===== src/rtl/tinycpu_pkg.sv =====
// TinyCPU shared definitions: default widths, opcode values and the exec-stage FSM encoding.
// Used by the decoder and by exec_unit.
package tinycpu_pkg;

    localparam int DATA_W_DEF = 8;
    localparam int ADDR_W_DEF = 3;
    localparam int OP_W_DEF   = 4;

    localparam logic [3:0] OP_ADD = 4'h0;
    localparam logic [3:0] OP_SUB = 4'h1;
    localparam logic [3:0] OP_AND = 4'h2;
    localparam logic [3:0] OP_OR  = 4'h3;
    localparam logic [3:0] OP_XOR = 4'h4;
    localparam logic [3:0] OP_SHL = 4'h5;
    localparam logic [3:0] OP_SHR = 4'h6;
    localparam logic [3:0] OP_LDI = 4'h7;
    localparam logic [3:0] OP_MOV = 4'h8;
    localparam logic [3:0] OP_CMP = 4'h9;
    localparam logic [3:0] OP_MUL = 4'hA;

    typedef enum logic [1:0] {
        ST_IDLE = 2'd0,
        ST_EXEC = 2'd1,
        ST_MUL  = 2'd2,
        ST_WB   = 2'd3
    } exec_state_t;

endpackage


===== src/rtl/mul_seq8.sv =====
// Sequential 8x8 shift-add multiplier: one multiplier bit per cycle, 8 cycles after start.
// o_done is high during the final cycle, when o_product already holds the full product.
module mul_seq8 (
    input  logic        clk,
    input  logic        reset,
    input  logic        i_start,
    input  logic [7:0]  i_a,
    input  logic [7:0]  i_b,
    output logic        o_done,
    output logic [15:0] o_product
);

    logic [15:0] r_acc;
    logic [15:0] r_mcand;
    logic [7:0]  r_mplier;
    logic [2:0]  r_count;
    logic        r_busy;
    logic [15:0] w_accNext;

    // The product is exposed one step early so the caller can leave on the last bit's edge.
    assign w_accNext = r_acc + (r_mplier[0] ? r_mcand : 16'd0);
    assign o_done    = r_busy && (r_count == 3'd7);
    assign o_product = w_accNext;

    always_ff @(posedge clk) begin
        if (!reset) begin
            r_acc    <= '0;
            r_mcand  <= '0;
            r_mplier <= '0;
            r_count  <= '0;
            r_busy   <= 1'b0;
        end else if (i_start) begin
            r_acc    <= '0;
            r_mcand  <= {8'd0, i_a};
            r_mplier <= i_b;
            r_count  <= '0;
            r_busy   <= 1'b1;
        end else if (r_busy) begin
            r_acc    <= w_accNext;
            r_mcand  <= {r_mcand[14:0], 1'b0};
            r_mplier <= {1'b0, r_mplier[7:1]};
            r_count  <= r_count + 3'd1;
            if (r_count == 3'd7) begin
                r_busy <= 1'b0;
            end
        end
    end

endmodule


===== src/rtl/exec_unit.sv =====
// TinyCPU execute/writeback stage: reads operands in EXEC, writes the result back in WB.
// Define EXEC_MUL_EN to add the 8-cycle MUL opcode; otherwise opcode A is illegal.
module exec_unit
    import tinycpu_pkg::*;
#(
    parameter int DATA_W = DATA_W_DEF,
    parameter int ADDR_W = ADDR_W_DEF,
    parameter int OP_W   = OP_W_DEF
) (
    input  logic              clk,
    input  logic              reset,
    input  logic              in_valid,
    output logic              in_ready,
    input  logic [OP_W-1:0]   in_op,
    input  logic [ADDR_W-1:0] in_rd,
    input  logic [ADDR_W-1:0] in_rs1,
    input  logic [ADDR_W-1:0] in_rs2,
    input  logic [DATA_W-1:0] in_imm,
    output logic [ADDR_W-1:0] r_addr_a,
    output logic [ADDR_W-1:0] r_addr_b,
    input  logic [DATA_W-1:0] r_data_a,
    input  logic [DATA_W-1:0] r_data_b,
    output logic              we,
    output logic [ADDR_W-1:0] w_addr,
    output logic [DATA_W-1:0] w_data,
    output logic              flag_z,
    output logic              flag_c,
    output logic              busy,
    output logic              illegal
);

    typedef struct packed {
        logic [DATA_W-1:0] res;
        logic              carry;
        logic              setsFlags;
        logic              writes;
        logic              toMul;
        logic              legal;
    } alu_out_t;

    exec_state_t       r_state;
    exec_state_t       w_nextState;
    logic [OP_W-1:0]   r_op;
    logic [ADDR_W-1:0] r_rd;
    logic [DATA_W-1:0] r_imm;
    logic [ADDR_W-1:0] r_addrA;
    logic [ADDR_W-1:0] r_addrB;
    logic [ADDR_W-1:0] r_wAddr;
    logic [DATA_W-1:0] r_wData;
    logic              r_flagZ;
    logic              r_flagC;
    alu_out_t          w_alu;

    function automatic alu_out_t alu_eval(input logic [OP_W-1:0] op, input logic [DATA_W-1:0] a,
                                          input logic [DATA_W-1:0] b, input logic [DATA_W-1:0] imm);
        alu_out_t   o;
        logic [DATA_W:0] wide;
        o           = '0;
        wide        = '0;
        o.legal     = 1'b1;
        o.setsFlags = 1'b1;
        o.writes    = 1'b1;
        case (op)
            OP_ADD: begin
                wide    = {1'b0, a} + {1'b0, b};
                o.res   = wide[DATA_W-1:0];
                o.carry = wide[DATA_W];
            end
            OP_SUB, OP_CMP: begin
                wide     = {1'b0, a} - {1'b0, b};
                o.res    = wide[DATA_W-1:0];
                o.carry  = wide[DATA_W];
                o.writes = (op != OP_CMP);
            end
            OP_AND: o.res = a & b;
            OP_OR:  o.res = a | b;
            OP_XOR: o.res = a ^ b;
            OP_SHL: begin
                o.res   = {a[DATA_W-2:0], 1'b0};
                o.carry = a[DATA_W-1];
            end
            OP_SHR: begin
                o.res   = {1'b0, a[DATA_W-1:1]};
                o.carry = a[0];
            end
            OP_LDI: begin
                o.res       = imm;
                o.setsFlags = 1'b0;
            end
            OP_MOV: begin
                o.res       = a;
                o.setsFlags = 1'b0;
            end
`ifdef EXEC_MUL_EN
            OP_MUL: begin
                o.writes    = 1'b0;
                o.setsFlags = 1'b0;
                o.toMul     = 1'b1;
            end
`endif
            default: begin
                o.legal     = 1'b0;
                o.writes    = 1'b0;
                o.setsFlags = 1'b0;
            end
        endcase
        return o;
    endfunction

    assign w_alu = alu_eval(r_op, r_data_a, r_data_b, r_imm);

`ifdef EXEC_MUL_EN
    logic        w_mulDone;
    logic [15:0] w_mulProduct;

    mul_seq8 u_mul (
        .clk       (clk),
        .reset     (reset),
        .i_start   ((r_state == ST_EXEC) && w_alu.toMul),
        .i_a       (r_data_a),
        .i_b       (r_data_b),
        .o_done    (w_mulDone),
        .o_product (w_mulProduct)
    );
`endif

    always_comb begin
        w_nextState = r_state;
        case (r_state)
            ST_IDLE: if (in_valid) w_nextState = ST_EXEC;
            ST_EXEC: begin
                if (w_alu.toMul)       w_nextState = ST_MUL;
                else if (w_alu.writes) w_nextState = ST_WB;
                else                   w_nextState = ST_IDLE;
            end
`ifdef EXEC_MUL_EN
            ST_MUL:  if (w_mulDone) w_nextState = ST_WB;
`else
            ST_MUL:  w_nextState = ST_IDLE;
`endif
            ST_WB:   w_nextState = ST_IDLE;
            default: w_nextState = ST_IDLE;
        endcase
    end

    // Write port and flags are registered on the way into WB so they hold afterwards.
    always_ff @(posedge clk) begin
        if (!reset) begin
            r_state <= ST_IDLE;
            r_op    <= '0;
            r_rd    <= '0;
            r_imm   <= '0;
            r_addrA <= '0;
            r_addrB <= '0;
            r_wAddr <= '0;
            r_wData <= '0;
            r_flagZ <= 1'b0;
            r_flagC <= 1'b0;
        end else begin
            r_state <= w_nextState;
            case (r_state)
                ST_IDLE: begin
                    if (in_valid) begin
                        r_op    <= in_op;
                        r_rd    <= in_rd;
                        r_imm   <= in_imm;
                        r_addrA <= in_rs1;
                        r_addrB <= in_rs2;
                    end
                end
                ST_EXEC: begin
                    if (w_alu.writes) begin
                        r_wAddr <= r_rd;
                        r_wData <= w_alu.res;
                    end
                    if (w_alu.setsFlags) begin
                        r_flagC <= w_alu.carry;
                        r_flagZ <= (w_alu.res == '0);
                    end
                end
`ifdef EXEC_MUL_EN
                ST_MUL: begin
                    if (w_mulDone) begin
                        r_wAddr <= r_rd;
                        r_wData <= w_mulProduct[7:0];
                        r_flagC <= |w_mulProduct[15:8];
                        r_flagZ <= (w_mulProduct[7:0] == 8'd0);
                    end
                end
`endif
                default: ;
            endcase
        end
    end

    assign in_ready = (r_state == ST_IDLE);
    assign busy     = (r_state != ST_IDLE);
    assign we       = (r_state == ST_WB);
    assign illegal  = (r_state == ST_EXEC) && !w_alu.legal;
    assign r_addr_a = r_addrA;
    assign r_addr_b = r_addrB;
    assign w_addr   = r_wAddr;
    assign w_data   = r_wData;
    assign flag_z   = r_flagZ;
    assign flag_c   = r_flagC;

endmodule


===== config.mk =====
export PLATFORM = asap7
export DESIGN_NAME = exec_unit
export DESIGN_NICKNAME = d
export VERILOG_FILES = /design/src/rtl/tinycpu_pkg.sv /design/src/rtl/mul_seq8.sv /design/src/rtl/exec_unit.sv
export SDC_FILE = /design/constraint.sdc
export NUM_CORES = 1
export LEC_CHECK = 0
export BUFFER_PORTS_ARGS = -buffer_cell BUFx4_ASAP7_75t_R
export CORE_MARGIN = 1
export CORE_UTILIZATION = 30
export CORNER = WC
export DETAILED_ROUTE_END_ITERATION = 16
export PLACE_DENSITY = 0.54
export SLEW_MARGIN = 20
export SYNTH_ARGS = -nofsm -noshare
export SYNTH_HDL_FRONTEND = slang
export SYNTH_SLANG_ARGS = --single-unit

===== constraint.sdc =====
# times in ps, capacitances in fF
create_clock -name clk -period 570 [get_ports clk]
set_input_delay 85.5 -clock clk [delete_from_list [all_inputs] [get_ports clk]]
set_output_delay 85.5 -clock clk [all_outputs]
set_load 5 [all_outputs]

==> results of run 1 <==
logic make-up (layout without fill, tap and decap cells):
| family | count (synthesis) | after routing | synth area share [%] |
|---|---|---|---|
| AOI/OAI and AO/OA | 125 | 125 | 34.01 |
| adders and majority gates | 13 | 13 | 4.157 |
| buffers and inverters | 108 | 142 | 16.96 |
| xor gates and xnor gates | 12 | 12 | 4.321 |
| DFF | 36 | 36 | 23.57 |
| and+or+nand+nor | 81 | 81 | 16.99 |
power by group:
part           total [uW]  internal, uW  switching [uW]
combinational        94.6          46.9            47.3
sequential           71.5          68.4            3.00
clock                45.4          24.8            20.6
sequential cells by signal (all words and copies together) (netlist names):
| name | flops |
|---|---|
| r_imm | 8 |
| r_addr_b | 3 |
| r_addr_a | 3 |
| flag_z | 1 |
| w_addr | 3 |
| r_rd | 3 |
| w_data | 8 |
| flag_c | 1 |
| r_op | 4 |
| r_state | 2 |
final timing paths:
path	slack [ps]	end	start	depth (start not counted)
worst max-delay path	18	flag_z$_SDFFE_PN0P_	r_op[2]$_SDFFE_PN0P_	8
worst min-delay path	61	r_imm[3]$_SDFFE_PN0P_	in_imm[3]	2
worst max register to register	18	flag_z$_SDFFE_PN0P_	r_op[2]$_SDFFE_PN0P_	8
worst min register to register	98	w_data[7]$_SDFFE_PN0P_	w_data[7]$_SDFFE_PN0P_	2
layout make-up:
cell class | instances | area [um^2] | area share, %
inverter | 50 | 2.187 | 4.310
tap | 88 | 2.566 | 5.057
sequential | 36 | 10.50 | 20.69
clock buffer | 7 | 0.9185 | 1.810
multi-input combinational | 231 | 26.49 | 52.21
clock inverter | 1 | 0.1021 | 0.2011
timing repair buffer | 84 | 7.975 | 15.72
synth_stat cells (all sizes together), types with 2 or more instances:
library cell,n
OR2,9
BUF,58
INV,50
AO32,5
OA211,33
DFFHQN,36
AOI221,4
AOI22,2
MAJ,11
NOR2,6
AOI21,6
OAI21,3
AO221,14
AND4,9
NAND2,24
OR3,3
XOR2,8
AO21,35
AOI211,3
AND2,18
XNOR2,4
AO222,6
FA,2
AND3,9
AO22,5
OA21,6
stage by stage:
stage               TNS [ps]  cell area (um^2)  power, uW  setup slack, ps  util [%]
floorplan                  0             44.54      153.4            23.00         -
global placement      -5.080             49.63      168.2           -5.080     34.38
detailed placement    -8.587             49.63      168.2           -8.587     34.38
CTS                        0             50.65      212.7            17.45     35.09
global route               0             50.74      218.6            1.853     35.15
finish                     0             50.74      211.5            18.12     35.15
metal layers:
layer / vias to the layer above / wire length (um) / track usage, %
M1: 1360 / - / -
M2: 1839 / 421 / 14.56
M3: 205 / 463 / 11.86
M4: 35 / 93 / 1.945
M5: 0 / 41 / 1.820
M6: 0 / 0 / 0
M7: - / 0 / 0
what timing repair did:
action,4_1_cts,5_1_grt
setup buffers,0,1
setup endpoints to repair,0,1
gates resized for setup,0,0
endpoints found under the hold margin,0,0
==> results.md, run 1 <==
- Run status: completed
- Final global-route overflow total: 0
- Top library cells by usage in the layout, fill and taps aside: BUFx4_ASAP7_75t_R (67), INVx1_ASAP7_75t_R (50), DFFHQNx1_ASAP7_75t_R (36), AO21x1_ASAP7_75t_R (35), OA211x2_ASAP7_75t_R (33)
- FP Rows: between 40 and 50
- Nature of the critical path startpoint: flop
- Element type at the critical path end: flop
- Final wirelength: 1019 um
- Worst skew pair latency: 80 ps
- Overall die area: a little over 200 um^2
- Post-layout nets: 450
- Post-synth design cell area: about 45 um^2
- Top-level I/O count: 63
- Tmin final: between 500 and 600 ps
- Area share of the largest cell type after synthesis: between 20% and 30%
- Path class of the lowest-slack min-delay path: in -> reg
- Slew of the pin with the lowest slew margin: 128.4 ps
- Count of TritonRoute iterations in the first routing pass: 5
- Biggest fanout along the worst timing path: 7
- Register bit total from synthesis: 36
- Cell type with the highest aggregate area in the netlist: DFFHQNx1_ASAP7_75t_R
- Global-route wire length before repair: about 1600 um
- Count of maximum capacitance violations: 0
- Total global routing track utilization: between 6 and 7%
- WP data required: between 600 and 700 ps
- Slowest cell delay on critical path: around 130 ps
- Max Transition Viols Final: 0
- Cell mode on critical path: AND4x1_ASAP7_75t_R
- Clock tree from TritonCTS: done
- Hold Violations, Final: 0
- P_leak: around 0.60 uW
- Peak Freq: 1812 MHz
- CTS max path bufs: 2
- Type of the worst setup path: reg -> reg
- Number of hold buffers added after cts: 0
- Crit share post-route: between 90% and 100%
- Count of mapped cells out of synthesis: 375
- Mapped Avg Cell Area: between 0.1 and 0.15 um^2
- Worst supply voltage drop on vdd: 1.299 mV
- Cell breakdown of the critical path: NOR2x2 -> AND3x1 -> AO222x2 -> AOI211x1 -> AND4x1 -> AND5x1 -> AND4x1 -> AO32x1
- Root Buffer Master: BUFx4_ASAP7_75t_R
- Routability cong.: 0.5670
- Initial cell density of the core: between 30% and 40%
- Maximum number of pins on one net before global-route repair: 36
- Power density over the cells: approximately 4200 nW/um^2
- Fraction of final layout cells with drive strength greater than 1: 46.94%
- Number of distinct library cells after synthesis: 41
- Dpl hpwl: between 700 and 800 um
- Number of buffer and inverter stages on the critical path: 0
- Crit path DAT: between 600 and 700 ps
- Share of flip-flops with an asynchronous set or reset after synthesis: 0%
- H-tree depth: 2
- Endpoints failing setup: 0
- Post-synthesis sequential area ratio: approximately a quarter
- Final cell count without fillers: ~500
- Most common flop cell mapped by yosys: DFFHQNx1_ASAP7_75t_R
- Overall via count from detail_route: 3439
- Number of global-route vias before repair: between 3000 and 4000
- Crit-path leading delay family: simple AND/OR/NAND/NOR gates
- Iter 0 DRT Violations: between 100 and 150
- Synthesis Warnings: 1
- Post-route antenna net violation count: 0
- Slowest cell on crit path: DFFHQNx1_ASAP7_75t_R
- Remaining design rule violation count: 0
- Cell Count Post-Placement: roughly 490
- Core Footprint: 144.3 um^2
- Diode count: 0
- Clock skew after layout: approximately 5.5 ps
- Unrepaired setup endpoints after global routing: no
- Most frequent standard cell in the layout excluding fill and tap cells: BUFx4_ASAP7_75t_R
- Ranking of synthesized cells by area: DFFHQNx1_ASAP7_75t_R (24%), OA211x2_ASAP7_75t_R (8.6%), AO21x1_ASAP7_75t_R (6.9%)
- Cts bufs inserted: 5
- Worst slew margin: about 60%
- Overall die height: between 10 and 15 um
- Wire length per cell: 2.050 um
- Width of the die: 14.18 um
- Post-Syn Nets: 417
- Layout overhead on the synthesized area: 13.91%
- Filler instances: between 700 and 800
- Hold slack: roughly 60 ps
- Clk slew on worst S/H paths: ~37 ps
- Clock sink count: 36
- Port Buffers: 62
- Via density per instance: ~7
No activity file was read; power rests on OpenSTA's default activity.
==> inputs of run 2 (changes only) <==
--- a/config.mk
+++ b/config.mk
@@ -7,10 +7,10 @@
 export LEC_CHECK = 0
 export BUFFER_PORTS_ARGS = -buffer_cell BUFx4_ASAP7_75t_R
 export CORE_MARGIN = 1
-export CORE_UTILIZATION = 30
+export CORE_UTILIZATION = 45
 export CORNER = WC
 export DETAILED_ROUTE_END_ITERATION = 16
-export PLACE_DENSITY = 0.54
+export PLACE_DENSITY = 0.72
 export SLEW_MARGIN = 20
 export SYNTH_ARGS = -nofsm -noshare
 export SYNTH_HDL_FRONTEND = slang
==> run 2 against run 1 <==
Critical path depth stayed put. Clock-buffer cell count stayed put. Maximum frequency is 0.35% lower. First-iteration DRC count is 6.3% higher. Critical path type unchanged. Largest power group unchanged.
==> results.md, run 2 (same netlist as run 1, synthesis figures left out) <==
- Routability cong.: 0.5725 (+0.97%)
- Slack of the worst reg-to-reg path: 16 ps (-2 ps)
- Final wirelength: 909 um (-11%)
- Peak Freq: 1806 MHz (-0.35%)
- Crit share post-route: 97.16% (+0.34 points)
- Path class of the lowest-slack min-delay path: in -> reg
- Number of buffer and inverter stages on the critical path: 0 (unchanged)
- Power density over the cells: 3990 nW/um^2 (-4.3%)
- Max Transition Viols Final: 0 (unchanged)
- Number of buffers inserted by post-CTS setup repair: 0 (unchanged)
- Nature of the critical path startpoint: flop
- Overall die height: 11.95 um (-16%)
- Worst supply voltage drop on vdd: 1.860 mV (+43%)
- Crit-path leading delay family: simple AND/OR/NAND/NOR gates
- Worst slew margin: 60.64% (+0.78 points)
- Root Buffer Master: BUFx2_ASAP7_75t_R
- M2 WL: 344 um (-18%)
- Clock skew after layout: 7.049 ps (+1.503 ps)
- Wire length per cell: 1.906 um (-7.1%)
- Slowest cell delay on critical path: 121 ps (-9 ps)
- Hold Crit Start: in_rs2[0]
- M4 wire length: 101 um (+8.6%)
- CTS max path bufs: 2 (unchanged)
- Overall via count from detail_route: 3450 (+0.32%)
- Clock sink count: 36 (unchanged)
- FP Rows: 36 (-18%)
- Number of hold buffers added after cts: 0 (unchanged)
- Type of the worst setup path: reg -> reg
- Global-route wire length before repair: 1439 um (-9.8%)
- Element type at the critical path end: flop
- Post-route antenna net violation count: 0 (unchanged)
- Count of maximum capacitance violations: 0 (unchanged)
- Top library cells by usage in the layout, fill and taps aside: BUFx4_ASAP7_75t_R (62), INVx1_ASAP7_75t_R (50), DFFHQNx1_ASAP7_75t_R (36), AO21x1_ASAP7_75t_R (35), OA211x2_ASAP7_75t_R (33)
- Dpl hpwl: 715.6 um (-9.6%)
- Via density per instance: 7.233 (+4.5%)
- Endpoints failing setup: 0 (unchanged)
- Hold Violations, Final: 0 (unchanged)
- Top-level I/O count: 63 (unchanged)
- P_leak: 0.5892 uW (-1.4%)
- Cell breakdown of the critical path: AND2x2 -> AND3x1 -> AO222x2 -> AOI211x1 -> AND4x1 -> AND5x1 -> AND4x1 -> AO32x1
- Unrepaired setup endpoints after global routing: no
- Worst r2r src: r_op[0]$_SDFFE_PN0P_
- Setup tns final: 0 ps (unchanged)
- Fraction of final layout cells with drive strength greater than 1: 46.42% (-0.52 points)
- Overall power after layout: 198.3 uW (-6.2%)
- Slew of the pin with the lowest slew margin: 126.0 ps (-2.482 ps)
- Clk slew on worst S/H paths: 53 ps (+16 ps)
- Final cell count without fillers: 477 (-4.0%)
- Cell mode on critical path: AND4x1_ASAP7_75t_R
- Cell Count Post-Placement: 469 (-3.9%)
- Port Buffers: 62 (unchanged)
- Initial cell density of the core: 46.37% (+16 points)
- Overall die area: 142.8 um^2 (-29%)
- Final global-route overflow total: 0 (unchanged)
- Worst skew pair latency: 78 ps (-2 ps)
- Slowest cell on crit path: DFFHQNx1_ASAP7_75t_R
- Clock tree from TritonCTS: done
- Layout overhead on the synthesized area: 11.59%
- Number of global-route vias before repair: 3115 (-3.0%)
- Post_cts resized: 0 (unchanged)
- Register-to-Register Path Depth: 8 (unchanged)
- H-tree depth: 2 (unchanged)
- Crit path DAT: 612 ps (about the same)
- M3 WL post-DR: 406 um (-12%)
- Maximum number of pins on one net before global-route repair: 36 (unchanged)
- Worst hold path endpoint: r_addr_b[0]$_SDFFE_PN0P_
- First element of the critical path: r_op[0]$_SDFFE_PN0P_
- Iter 0 DRT Violations: 119 (+6.3%)
- Remaining design rule violation count: 0 (unchanged)
- Filler instances: 539 (-25%)
- Endpoint of the worst register-to-register path: flag_z$_SDFFE_PN0P_
- Number of cells traversed by the worst hold path: 2 (unchanged)
- Biggest fanout along the worst timing path: 7 (unchanged)
- Diode count: 0 (unchanged)
- Tmin final: 553.8 ps (+1.958 ps)
- WP data required: 628 ps (-2 ps)
- Width of the die: 11.95 um (-16%)
- Cts bufs inserted: 5 (unchanged)
- Count of TritonRoute iterations in the first routing pass: 4 (-1)
- Run status: completed
- Total global routing track utilization: 7.786% (+1.6 points)
- Most frequent standard cell in the layout excluding fill and tap cells: BUFx4_ASAP7_75t_R
- Core Footprint: 96.05 um^2 (-33%)
- Post-layout nets: 446 (-0.89%)
## run 2: report_power, final
group	leakage [uW]	total (uW)	internal, uW	switching, uW
logic	0.479	92.8	46.2	46.1
clock network	0.0110	34.3	14.7	19.6
registers	0.0995	71.2	68.1	2.96
## run 2: cell type report
class / instances / area, um^2 / area share, %
clock buffer: 7 / 0.6415 / 1.291
clock inverter: 1 / 0.07290 / 0.1467
inverter: 50 / 2.187 / 4.400
multi-input combinational: 231 / 26.49 / 53.30
sequential: 36 / 10.50 / 21.12
tap: 72 / 2.100 / 4.224
timing repair buffer: 80 / 7.713 / 15.52
## run 2: worst max-delay path by stage
stage / slack, ps / cells past startpoint / end
4_1_cts: 21 / 8 / flag_z$_SDFFE_PN0P_
6_report: 16 / 8 / flag_z$_SDFFE_PN0P_
2_1_floorplan: 23 / 11 / flag_z$_SDFFE_PN0P_
3_3_place_gp: 7 / 11 / flag_z$_SDFFE_PN0P_
3_5_place_dp: 1 / 11 / flag_z$_SDFFE_PN0P_
5_1_grt: 0.2 / 8 / flag_z$_SDFFE_PN0P_
## run 2: worst reg2reg max path, delay by kind of cell (launching register included)
kind               cells  stage delay [ps]
AOI/OAI and AO/OA      3              138
DFF                    1              121
and+or+nand+nor        5              274
## run 2: metrics by stage
step | util [%] | instance area (um^2) | hold slack (ps) | setup WS [ps]
4_1_cts | 51.75 | 49.70 | 58.23 | 20.68
5_1_grt | 51.75 | 49.70 | 50.61 | 0.1885
3_5_place_dp | 51.00 | 48.99 | 100.5 | 1.065
2_1_floorplan | - | 44.54 | 94.79 | 23.00
6_report | 51.75 | 49.70 | 59.49 | 16.16
3_3_place_gp | 51.00 | 48.99 | 98.80 | 6.819
## run 2: metal layers
layer,global-route usage (%),share of wire (%),up-vias
M1,-,-,1352
M2,19.05,38,1800
M3,14.31,45,248
M4,2.301,11,48
M5,2.561,6.2,2
M6,0,0,0
M7,0,0,-
